`src/rtl/pisa_pkg.sv`:
```
// Shared definitions for the fetch front end: state encoding and instruction-word field positions.
package pisa_pkg;

  typedef enum logic [2:0] {
    StIdle     = 3'd0,
    StFetchOp  = 3'd1,
    StFetchImm = 3'd2,
    StIssue    = 3'd3,
    StHalted   = 3'd4
  } fetch_state_t;

  localparam int unsigned OPCODE_MSB   = 15;
  localparam int unsigned OPCODE_LSB   = 8;
  // Bit position within the opcode byte, not within the memory word.
  localparam int unsigned IMM_FLAG_BIT = 5;

endpackage

```
`src/rtl/fetch_pc.sv`:
```
// Program counter register with +1 / +2 sequential advance and redirect load.
module fetch_pc #(
  parameter int unsigned       ADDR_W   = 16,
  parameter logic [ADDR_W-1:0] RESET_PC = '0
) (
  input  logic              clk_i,
  input  logic              rst_ni,
  input  logic              advance_i,
  input  logic              two_word_i,
  input  logic              redirect_i,
  input  logic [ADDR_W-1:0] target_i,
  output logic [ADDR_W-1:0] pc_o
);

  logic [ADDR_W-1:0] pc_q, pc_d;

  // Redirect wins over sequential advance; sums wrap modulo 2^ADDR_W.
  always_comb begin
    pc_d = pc_q;
    if (redirect_i) begin
      pc_d = target_i;
    end else if (advance_i) begin
      pc_d = pc_q + (two_word_i ? ADDR_W'(2) : ADDR_W'(1));
    end
  end

  always_ff @(posedge clk_i or negedge rst_ni) begin
    if (!rst_ni) begin
      pc_q <= RESET_PC;
    end else begin
      pc_q <= pc_d;
    end
  end

  assign pc_o = pc_q;

endmodule

```
`src/rtl/fetch_unit.sv`:
```
// Instruction fetch front end: req/ack memory reads, optional immediate word, issue handshake.
// Optional FETCH_BUS_ERR_EN adds mem_err_i / fault_o for bus-error halting.
module fetch_unit
  import pisa_pkg::*;
#(
  parameter int unsigned       ADDR_W   = 16,
  parameter int unsigned       DATA_W   = 16,
  parameter logic [ADDR_W-1:0] RESET_PC = '0
) (
  input  logic              clk_i,
  input  logic              rst_ni,
  output logic              mem_req_o,
  output logic [ADDR_W-1:0] mem_addr_o,
  input  logic              mem_ack_i,
  input  logic [DATA_W-1:0] mem_rdata_i,
`ifdef FETCH_BUS_ERR_EN
  input  logic              mem_err_i,
  output logic              fault_o,
`endif
  output logic              instr_valid_o,
  input  logic              instr_ready_i,
  output logic [7:0]        opcode_o,
  output logic [7:0]        operands_o,
  output logic [DATA_W-1:0] immediate_o,
  output logic [ADDR_W-1:0] pc_o,
  input  logic              halt_i,
  input  logic              redirect_valid_i,
  input  logic [ADDR_W-1:0] redirect_target_i,
  output logic              halted_o
);

  fetch_state_t      state_q, state_d;
  logic [7:0]        opcode_q, opcode_d;
  logic [7:0]        operands_q, operands_d;
  logic [DATA_W-1:0] imm_q, imm_d;
  logic [ADDR_W-1:0] pc;
  logic              ack_ok, ack_err, issue_hs, pc_adv, pc_redir;

  assign mem_req_o = (state_q == StFetchOp) || (state_q == StFetchImm);

`ifdef FETCH_BUS_ERR_EN
  logic fault_q;
  assign ack_err = mem_req_o && mem_ack_i && mem_err_i;
`else
  assign ack_err = 1'b0;
`endif

  assign ack_ok   = mem_req_o && mem_ack_i && !ack_err;
  assign issue_hs = (state_q == StIssue) && instr_ready_i;
  assign pc_redir = issue_hs && !halt_i && redirect_valid_i;
  assign pc_adv   = issue_hs && !halt_i && !redirect_valid_i;

  always_comb begin
    state_d    = state_q;
    opcode_d   = opcode_q;
    operands_d = operands_q;
    imm_d      = imm_q;
    case (state_q)
      StIdle: state_d = StFetchOp;
      StFetchOp: begin
        if (ack_err) begin
          state_d = StHalted;
        end else if (ack_ok) begin
          opcode_d   = mem_rdata_i[OPCODE_MSB:OPCODE_LSB];
          operands_d = mem_rdata_i[OPCODE_LSB-1:0];
          if (mem_rdata_i[OPCODE_LSB+IMM_FLAG_BIT]) begin
            state_d = StFetchImm;
          end else begin
            imm_d   = '0;
            state_d = StIssue;
          end
        end
      end
      StFetchImm: begin
        if (ack_err) begin
          state_d = StHalted;
        end else if (ack_ok) begin
          imm_d   = mem_rdata_i;
          state_d = StIssue;
        end
      end
      StIssue: begin
        if (issue_hs) begin
          state_d = halt_i ? StHalted : StFetchOp;
        end
      end
      StHalted: state_d = StHalted;
      default:  state_d = StIdle;
    endcase
  end

  always_ff @(posedge clk_i or negedge rst_ni) begin
    if (!rst_ni) begin
      state_q    <= StIdle;
      opcode_q   <= 8'h00;
      operands_q <= 8'h00;
      imm_q      <= '0;
    end else begin
      state_q    <= state_d;
      opcode_q   <= opcode_d;
      operands_q <= operands_d;
      imm_q      <= imm_d;
    end
  end

`ifdef FETCH_BUS_ERR_EN
  always_ff @(posedge clk_i or negedge rst_ni) begin
    if (!rst_ni) begin
      fault_q <= 1'b0;
    end else if (ack_err) begin
      fault_q <= 1'b1;
    end
  end
  assign fault_o = fault_q;
`endif

  fetch_pc #(
    .ADDR_W   (ADDR_W),
    .RESET_PC (RESET_PC)
  ) u_fetch_pc (
    .clk_i      (clk_i),
    .rst_ni     (rst_ni),
    .advance_i  (pc_adv),
    .two_word_i (opcode_q[IMM_FLAG_BIT]),
    .redirect_i (pc_redir),
    .target_i   (redirect_target_i),
    .pc_o       (pc)
  );

  // The immediate lives in the word after the opcode, wrapping at the top of memory.
  assign mem_addr_o    = (state_q == StFetchImm) ? pc + ADDR_W'(1) : pc;
  assign instr_valid_o = (state_q == StIssue);
  assign halted_o      = (state_q == StHalted);
  assign opcode_o      = opcode_q;
  assign operands_o    = operands_q;
  assign immediate_o   = imm_q;
  assign pc_o          = pc;

endmodule

```
`config.mk`:
```
export PLATFORM = ihp-sg13g2
export DESIGN_NAME = fetch_unit
export DESIGN_NICKNAME = d
export VERILOG_FILES = /design/src/rtl/pisa_pkg.sv /design/src/rtl/fetch_pc.sv /design/src/rtl/fetch_unit.sv
export SDC_FILE = /design/constraint.sdc
export NUM_CORES = 1
export LEC_CHECK = 0
export BUFFER_PORTS_ARGS = -buffer_cell sg13g2_buf_2
export CAP_MARGIN = 20
export CORE_ASPECT_RATIO = 0.75
export CORE_MARGIN = 17
export CORE_UTILIZATION = 40
export CTS_BUF_LIST = sg13g2_buf_4
export CTS_CLUSTER_SIZE = 5
export DETAILED_ROUTE_END_ITERATION = 16
export GPL_TIMING_DRIVEN = 0
export PLACE_DENSITY = 0.76
export SLEW_MARGIN = 20
export SYNTH_ARGS = -nofsm -noshare
export SYNTH_HDL_FRONTEND = slang
export SYNTH_HIERARCHICAL = 1
export SYNTH_SLANG_ARGS = --single-unit
```
`constraint.sdc`:
```
create_clock -name clk_i -period 1.49 [get_ports clk_i]
set_clock_uncertainty 0.1 [all_clocks]
set_input_delay 0.447 -clock clk_i [delete_from_list [all_inputs] [get_ports clk_i]]
set_output_delay 0.447 -clock clk_i [all_outputs]
set_load 0.1 [all_outputs]
```
==> results of run 1 <==
-- final timing paths --
check,from,end,depth (start not counted)
worst min register to register,immediate_o[3]$_DFFE_PN0P_,immediate_o[3]$_DFFE_PN0P_,2
max in group asynchronous,rst_ni,immediate_o[15]$_DFFE_PN0P_,5
worst max-delay path,state_q[0]$_DFFE_PN0P_,mem_addr_o[12],6
worst max register to register,state_q[2]$_DFFE_PN0P_,u_fetch_pc/pc_o[10]$_DFFE_PN0P_,11
min in group asynchronous,rst_ni,operands_o[5]$_DFFE_PN0P_,2
worst min-delay path,immediate_o[3]$_DFFE_PN0P_,immediate_o[3]$_DFFE_PN0P_,2
-- layout make-up --
| class | instances | area, um^2 | share of cell area [%] |
|---|---|---|---|
| repair buffers | 162 | 1910 | 27.0 |
| inverters | 27 | 161 | 2.28 |
| flip-flops and latches | 51 | 2520 | 35.6 |
| clock inverters | 7 | 38.1 | 0.538 |
| clock buffers | 9 | 131 | 1.85 |
| plain buffers | 9 | 102 | 1.44 |
| multi-input cells | 198 | 2220 | 31.3 |
-- what timing repair did --
item,4_1_cts,5_1_grt
endpoints found under the setup margin,57,58
resized for setup,64,43
hold endpoints to repair,0,0
gates cloned,0,0
pin swaps,16,17
setup buffers,21,21
-- kinds of logic after synthesis --
kind of cell           after synthesis  synth area share [%]
AND/OR/NAND/NOR                    114                  21.2
buffers and inverters               37                  4.93
flip-flops                          51                  51.5
multiplexers                        19                  7.18
XOR/XNOR                            25                  7.48
AO/OA/AOI/OAI                       40                  7.74
-- stage by stage --
stage | total power, mW | setup WS (ns) | setup TNS, ns
final | 8.35 | -0.405 | -5.03
after global routing | 8.65 | -0.540 | -8.21
after CTS | 8.17 | -0.467 | -5.30
after detailed placement | 7.19 | -0.584 | -19.49
after global placement | 7.08 | -0.547 | -6.65
after floorplan | 6.27 | -0.771 | -10.20
-- per-layer routing --
layer | GRT usage (%) | wire (um) | part of all wire, % | up-vias
Metal5 | 0 | 0 | 0 | -
Metal4 | 0 | 76 | 0.61 | 0
Metal3 | 12.7 | 5440 | 43 | 23
Metal2 | 20.3 | 7040 | 56 | 1143
Metal1 | - | - | - | 1356
-- sequential cells by signal, summed over array words and instances (netlist names) --
name             count
immediate_o         16
opcode_o             8
operands_o           8
state_q              3
u_fetch_pc/pc_o     16
-- worst max-delay path: cells and delay by family, from the launching register on --
family        cells  cell delay [ns]
xor+xnor          1             0.14
buf+inv           2             0.32
flops             1             0.19
simple gates      3             0.46
-- cells in the final DEF, fill, tap and decap left out, drive strengths merged, types with 4 or more instances in the layout --
cell type and instances:
nand2 40, inv 34, mux2 19, xor2 4
nor2 11, nand3 17, buf 180, o21ai 29
xnor2 21, a21oi 6, dfrbpq 51, nand4 8
nor3 12, nand2b 8
-- power breakdown --
part	total, mW	internal [mW]	switching, mW
combinational	4.86	1.41	3.44
clock	0.551	0.237	0.313
sequential	2.94	2.66	0.277
==> impl_metrics.ini, run 1 <==
[run_status]
status = complete, but fails checks
violations = negative setup slack

[power]
p_leak_nw = 329
power_density_nw_per_um2 = 1180
ir_drop_mv = 13.6

[grt]
grt_max_degree = 9
grt_use_total_pct = 7.98
grt_pass1_vias = 2695
grt_overflow = 0
grt_pass1_wl_um = 18700
antenna_found_initial = 0

[job]
max-cap-violations = 0

[route]
drt-total-wl_um = 12600
vias = 2522
post_drt_wl_per_cell_um = 27.1
detail_route.first_pass.iterations = 4
drcViolationCount = 0
drt_iter0_drc = 119
vias_per_cell = 5.45
ant_nets = 0

[yosys]
synth_fp_nets = 324
ys_ff_latch = 51
ys_warn_count = 4
ys.flop_type = dfrbpq_1
synth.top_cells.by_count = dfrbpq_1 (51), nand2_1 (40), o21ai_1 (29)
ys_seq_area_share_pct = 51.5
synth_top_cell_by_area = dfrbpq_1
syn_area_per_cell_um2 = 17.0
synthesis.area_um2 = 4850
synth.distinct_cells = 31
synthCells = 286
synthTopCellsByArea = dfrbpq_1 (51%), mux2_1 (6.4%), xnor2_1 (6.3%)
yosysTopAreaCellShare_pct = 51.5
synth_most_common_cell = dfrbpq_1

[setup_path]
crit_type = flip-flop to primary output
crit_chain = nand2b_2, nor4_2, buf_4, nand4_1, xnor2_1, buf_8
r2r_slack_ns = -0.08
critPathRequiredTime_ns = 0.94
cp-end-kind = primary output
cp.arrival_ns = 1.35
cp_slowest_cell = nor4_2
cp-start-kind = flip-flop
path_max_fanout = 8
max_stage_delay_ns = 0.20

[placement]
place_congestion = 0.540
io_buffers = 104
placed_cells = 409
placed_area_um2 = 6010
hpwl_um = 9680

[layout]
fin_area_um2 = 7080
drive_above_1_share_pct = 40.2
finish.cell_count_without_fillers = 463
final_util_pct = 61.6
fill_cells = 608
insertedDiodeCount = 0
syn_to_final_growth_pct = 45.9
final_nets = 496

[clock_network]
cts_buffers = 9
cts_sinks = 51
hold_buffers = 0
clock-root-buffer = buf_4
path_clk_slew_ns = 0.05
clk_latency_ns = 0.23
htreeDepth = 3
cts.path.max_buffers = 2
cts_tree = done

[floorplanning]
core_area_um2 = 11500
taps = 0
rows = 24
start_util_pct = 42.2
fp.dieW_um = 161
die-area_um2 = 20900
dieHeight_um = 129
io_pins = 105

[timing]
rsz0062_at_grt = yes
hold_violations = 0
drv_fanout = 0
fin_crit_ns = 1.90
fmax_mhz = 528
fin_hold_ws_ns = 0.203
timing.final.crit_share_pct = 127
slew_headroom_pct = 89.6
final_max_slew_viol_count = 0
tightestPinTransition_ns = 0.262
setup_viol = 29
setup_ws_ns = -0.405

[hold_path]
hp-class = flip-flop to flip-flop
Note: power is estimated with default switching activity, not from simulation.
==> inputs of run 2 (changes only) <==
- PLACE_DENSITY: 0.76 -> 0.77
==> impl_metrics.ini, run 2 (same netlist as run 1, synthesis figures left out) <==
[power]
ir_drop_mv = 14.8
combinationalPowerShare_pct = 58.0
finalPower_mw = 8.32
seqPwrFrac_pct = 35.4
power_switching_mw = 4.03
clkPwrFrac_pct = 6.7
p_int_mw = 4.29
power_density_nw_per_um2 = 1180
sw_frac_of_total_pct = 48.4
p_leak_nw = 332

[setup_path]
timing.rr.start = state_q[2]$_DFFE_PN0P_
cp_slowest_cell = nor4_2
rr_endpoint = u_fetch_pc/pc_o[8]$_DFFE_PN0P_
crit_chain = nand4_1, nor4_2, buf_4, buf_2, buf_1, xor2_1, buf_8
cp.arrival_ns = 1.40
r2r_slack_ns = -0.13
worst-path-buf-inv = 4
cp-end-kind = primary output
max_stage_delay_ns = 0.23
path_max_fanout = 7
critPathTopFamily = buffers and inverters
cp-start-kind = flip-flop
crit_type = flip-flop to primary output
reg2regPathDepth = 12
critPathRequiredTime_ns = 0.94

[run_status]
status = complete, but fails checks
violations = negative setup slack

[timing]
setup_ws_ns = -0.458
timing.final.crit_share_pct = 131
drv_fanout = 0
final_max_slew_viol_count = 0
slew_headroom_pct = 89.6
rsz0062_at_grt = yes
setup_viol = 30
hold_violations = 0
fin_crit_ns = 1.95
fmax_mhz = 513
tightestPinTransition_ns = 0.262

[layout]
fin_area_um2 = 7080
insertedDiodeCount = 0
drive_above_1_share_pct = 40.0
final_common_cell = buf_2
final_nets = 495
final_util_pct = 61.6
syn_to_final_growth_pct = 45.8
final_cell_mix = buf_2 (99), dfrbpq_1 (39), nand2_1 (37)

[grt]
grt_max_degree = 9
grt_use_total_pct = 7.89
grt_pass1_wl_um = 18600
metal4_usage_pct = 0
antenna_found_initial = 0
grt_overflow = 0
grt_pass1_vias = 2706
busiest_layer = Metal2
grt_use_metal3_pct = 13.1
gr-usage-metal2_pct = 19.4

[route]
detail_route.first_pass.iterations = 4
vias = 2563
drt-metal2-wl_um = 6790
post_drt_wl_per_cell_um = 27.6
drt_iter0_drc = 202
drcViolationCount = 0
drt-total-wl_um = 12700
dr_wl_metal3_um = 5690
vias_per_cell = 5.55
ant_nets = 0
metal4_length_um = 257

[job]
max-cap-violations = 0

[clock_network]
htreeDepth = 3
clock-root-buffer = buf_4
cts_sinks = 51
cts_tree = done
path_clk_slew_ns = 0.05
cts_buffers = 9
cts.path.max_buffers = 2
hold_buffers = 0
clk_latency_ns = 0.23

[floorplanning]
rows = 24
io_pins = 105
die-area_um2 = 20900
core_area_um2 = 11500
taps = 0
dieHeight_um = 129
fp.dieW_um = 161
start_util_pct = 42.2

[placement]
place_congestion = 0.542
placed_area_um2 = 6010
io_buffers = 104
hpwl_um = 9470

[hold_path]
whs_endpoint = immediate_o[7]$_DFFE_PN0P_
worstHoldStart = immediate_o[7]$_DFFE_PN0P_
hp-class = flip-flop to flip-flop
whs_path_depth = 2
[run 2: cell type report]
| type | instances | area, um^2 |
|---|---|---|
| multi-input cells | 198 | 2210 |
| repair buffers | 161 | 1910 |
| inverters | 27 | 160 |
| clock buffers | 9 | 131 |
| plain buffers | 9 | 105 |
| clock inverters | 7 | 38.1 |
| fillers | 600 | 4420 |
| flip-flops and latches | 51 | 2520 |
[run 2: how the worst max path moves through the flow]
| stage | startpoint | end | slack (ns) | cells past startpoint |
|---|---|---|---|---|
| after floorplan | u_fetch_pc/pc_o[4]$_DFFE_PN0P_ | mem_addr_o[15] | -0.77 | 4 |
| after global placement | state_q[0]$_DFFE_PN0P_ | mem_addr_o[12] | -0.54 | 5 |
| after detailed placement | state_q[0]$_DFFE_PN0P_ | mem_addr_o[15] | -0.63 | 6 |
| after CTS | u_fetch_pc/pc_o[2]$_DFFE_PN0P_ | mem_addr_o[15] | -0.48 | 6 |
| after global routing | u_fetch_pc/pc_o[2]$_DFFE_PN0P_ | mem_addr_o[12] | -0.55 | 6 |
| final | u_fetch_pc/pc_o[2]$_DFFE_PN0P_ | mem_addr_o[6] | -0.46 | 7 |
[run 2: worst reg2reg max path: cells and delay by family, from the launching register on]
kind / cells / stage delay [ns]
AO/OA/AOI/OAI: 2 / 0.23
flip-flops: 1 / 0.19
XOR/XNOR: 1 / 0.07
AND/OR/NAND/NOR: 4 / 0.52
buffers and inverters: 5 / 0.38
[run 2: timing repair]
item	CTS	global route
endpoints found under the hold margin	0	0
endpoints found under the setup margin	49	43
setup buffers	20	21
pin swaps	16	17
gates resized for setup	58	51
[run 2: stage by stage]
step           std cells  setup TNS, ns  worst slack [ns]  hold WS, ns
2_1_floorplan        286         -10.20            -0.771        0.184
3_3_place_gp         390          -6.54            -0.544        0.187
4_1_cts              445          -5.36            -0.476        0.206
6_report             462          -6.10            -0.458        0.204
3_5_place_dp         409         -16.09            -0.626        0.192
5_1_grt              462          -9.29            -0.552        0.218
[run 2: power groups by stage]
stage	logic, mW	clock network, mW	registers (mW)
floorplan	1.42	0	4.85
global placement	4.06	0	3.03
finish	4.82	0.555	2.94
CTS	4.62	0.567	2.94
global route	5.01	0.614	2.99
detailed placement	4.14	0	3.05
[run 2: layer usage]
layer | vias up | part of all wire, %
Metal2 | 1169 | 53
Metal5 | - | 0
Metal3 | 44 | 45
Metal1 | 1350 | -
Metal4 | 0 | 2.0
==> inputs of run 3 (changes only) <==
- ABC_AREA: default -> 1
==> impl_metrics.ini, run 3 <==
[yosys]
ys.flop_type = dfrbpq_1
yosysTopAreaCellShare_pct = 53.7
synth.top_cells.by_count = dfrbpq_1 (51), inv_1 (43), o21ai_1 (34)
synth_top_cell_by_area = dfrbpq_1
synthesis.area_um2 = 4660
ys_ff_latch = 51
synth_most_common_cell = dfrbpq_1
ys_warn_count = 4
synthTopCellsByArea = dfrbpq_1 (54%), o21ai_1 (6.6%), inv_1 (5.0%)
synth_fp_nets = 334
ys_seq_area_share_pct = 53.7
syn_area_per_cell_um2 = 15.7
synth.distinct_cells = 23
synthCells = 296

[timing]
setup_viol = 22
timing.final.crit_share_pct = 162
fmax_mhz = 415
hold_violations = 0
rsz0062_at_grt = yes
tightestPinTransition_ns = 0.256
fin_hold_ws_ns = 0.194
drv_fanout = 0
fin_setup_tns_ns = -8.75
slew_headroom_pct = 89.8
final_max_slew_viol_count = 0
setup_ws_ns = -0.917
fin_crit_ns = 2.41

[placement]
place_congestion = 0.514
io_buffers = 104
dp_slack_ns = -1.19
placed_cells = 417
hpwl_um = 9070

[run_status]
status = complete, but fails checks
violations = negative setup slack

[grt]
antenna_found_initial = 0
grt_pass1_wl_um = 18600
grt_max_degree = 9
grt_use_total_pct = 8.15
grt_pass1_vias = 2652
grt_overflow = 0

[route]
drt-total-wl_um = 12300
drcViolationCount = 0
detail_route.first_pass.iterations = 4
ant_nets = 0
vias_per_cell = 5.50
post_drt_wl_per_cell_um = 26.7
vias = 2529
drt_iter0_drc = 91

[setup_path]
reg2regPathDepth = 12
path_max_fanout = 3
crit_type = flip-flop to primary output
rr_endpoint = u_fetch_pc/pc_o[15]$_DFFE_PN0P_
r2r_slack_ns = -0.07
cp.arrival_ns = 1.86
cp-end-kind = primary output
critPathRequiredTime_ns = 0.94
timing.rr.start = u_fetch_pc/pc_o[0]$_DFFE_PN0P_
cp-start-kind = flip-flop

[layout]
final_common_cell = buf_2
final_nets = 495
syn_to_final_growth_pct = 41.5
fill_cells = 605
final_cell_mix = buf_2 (93), inv_1 (43), dfrbpq_1 (41)
finish.cell_count_without_fillers = 460
insertedDiodeCount = 0
drive_above_1_share_pct = 39.1
final_util_pct = 58.6

[clock_network]
cts_tree = done
clock-root-buffer = buf_4
cts_sinks = 51
clk_latency_ns = 0.23
htreeDepth = 3
cts_buffers = 9
cts.path.max_buffers = 2
path_clk_slew_ns = 0.05

[floorplanning]
fp.dieW_um = 159
taps = 0
core_area_um2 = 11200
die-area_um2 = 20200
rows = 24
io_pins = 105
start_util_pct = 41.4
dieHeight_um = 127

[power]
ir_drop_mv = 32.4
p_leak_nw = 339
power_density_nw_per_um2 = 1340

[hold_path]
hp-class = flip-flop to flip-flop
whs_path_depth = 2
worstHoldStart = immediate_o[9]$_DFFE_PN0P_
whs_endpoint = immediate_o[9]$_DFFE_PN0P_

[job]
max-cap-violations = 0
-- run 3: logic make-up (layout without fill, tap and decap cells) --
group                     count (synthesis)  after routing  share of synthesized area [%]
DFF                                      51             51                           53.7
xor gates and xnor gates                 19             19                           5.92
and+or+nand+nor                          97             97                           18.0
AOI/OAI and AO/OA                        74             74                           15.0
buffers and inverters                    55            219                           7.41
-- run 3: power breakdown --
part	switching (mW)	internal, mW
registers	0.381	2.75
clock network	0.310	0.233
logic	3.88	1.30
total	4.57	4.28
-- run 3: worst max-delay path by stage --
stage	startpoint	end	slack (ns)	cells past startpoint
6_report	state_q[1]$_DFFE_PN0P_	mem_addr_o[15]	-0.92	15
3_3_place_gp	state_q[2]$_DFFE_PN0P_	mem_addr_o[15]	-1.08	10
4_1_cts	state_q[1]$_DFFE_PN0P_	mem_addr_o[14]	-0.97	11
2_1_floorplan	u_fetch_pc/pc_o[1]$_DFFE_PN0P_	mem_addr_o[14]	-1.19	7
5_1_grt	state_q[1]$_DFFE_PN0P_	mem_addr_o[15]	-1.01	13
3_5_place_dp	state_q[2]$_DFFE_PN0P_	mem_addr_o[15]	-1.19	10
-- run 3: layer usage --
layer / wire (um) / global-route usage, % / share of wire [%]
Metal5: 0 / 0 / 0
Metal4: 355 / 0 / 2.9
Metal2: 7040 / 22.2 / 57
Metal3: 4880 / 11.9 / 40
-- run 3: critical path: stages, from the launching register on --
cell and delay, ns:
dfrbpq_2 0.21, inv_4 0.03, nor3_2 0.10, nand4_1 0.10, buf_2 0.11, nor3_2 0.12, nand4_1 0.11, buf_2 0.11
nor3_2 0.10, nand3_1 0.16, buf_1 0.12, nor2_2 0.06, nand3_1 0.07, nand2_1 0.05, nand2_2 0.06, buf_8 0.11
-- run 3: stage by stage --
step | total power, mW | instance area (um^2)
3_5_place_dp | 7.83 | 5830
5_1_grt | 9.20 | 6590
6_report | 8.85 | 6590
4_1_cts | 8.78 | 6480
3_3_place_gp | 7.72 | 5700
2_1_floorplan | 6.81 | 4760
-- run 3: area by class of cell --
type / count / area [um^2] / share of cell area, %
plain buffers: 9 / 131 / 1.98
clock buffers: 9 / 131 / 1.98
clock inverters: 5 / 27.2 / 0.413
inverters: 46 / 276 / 4.19
multi-input cells: 190 / 1910 / 28.9
flip-flops and latches: 51 / 2520 / 38.2
repair buffers: 150 / 1600 / 24.3
-- run 3: timing repair --
action,in CTS,in global routing
pin swaps,15,18
hold endpoints to repair,0,0
gates resized for setup,50,20
setup buffers,45,16
hold buffers,0,0
endpoints found under the setup margin,38,41
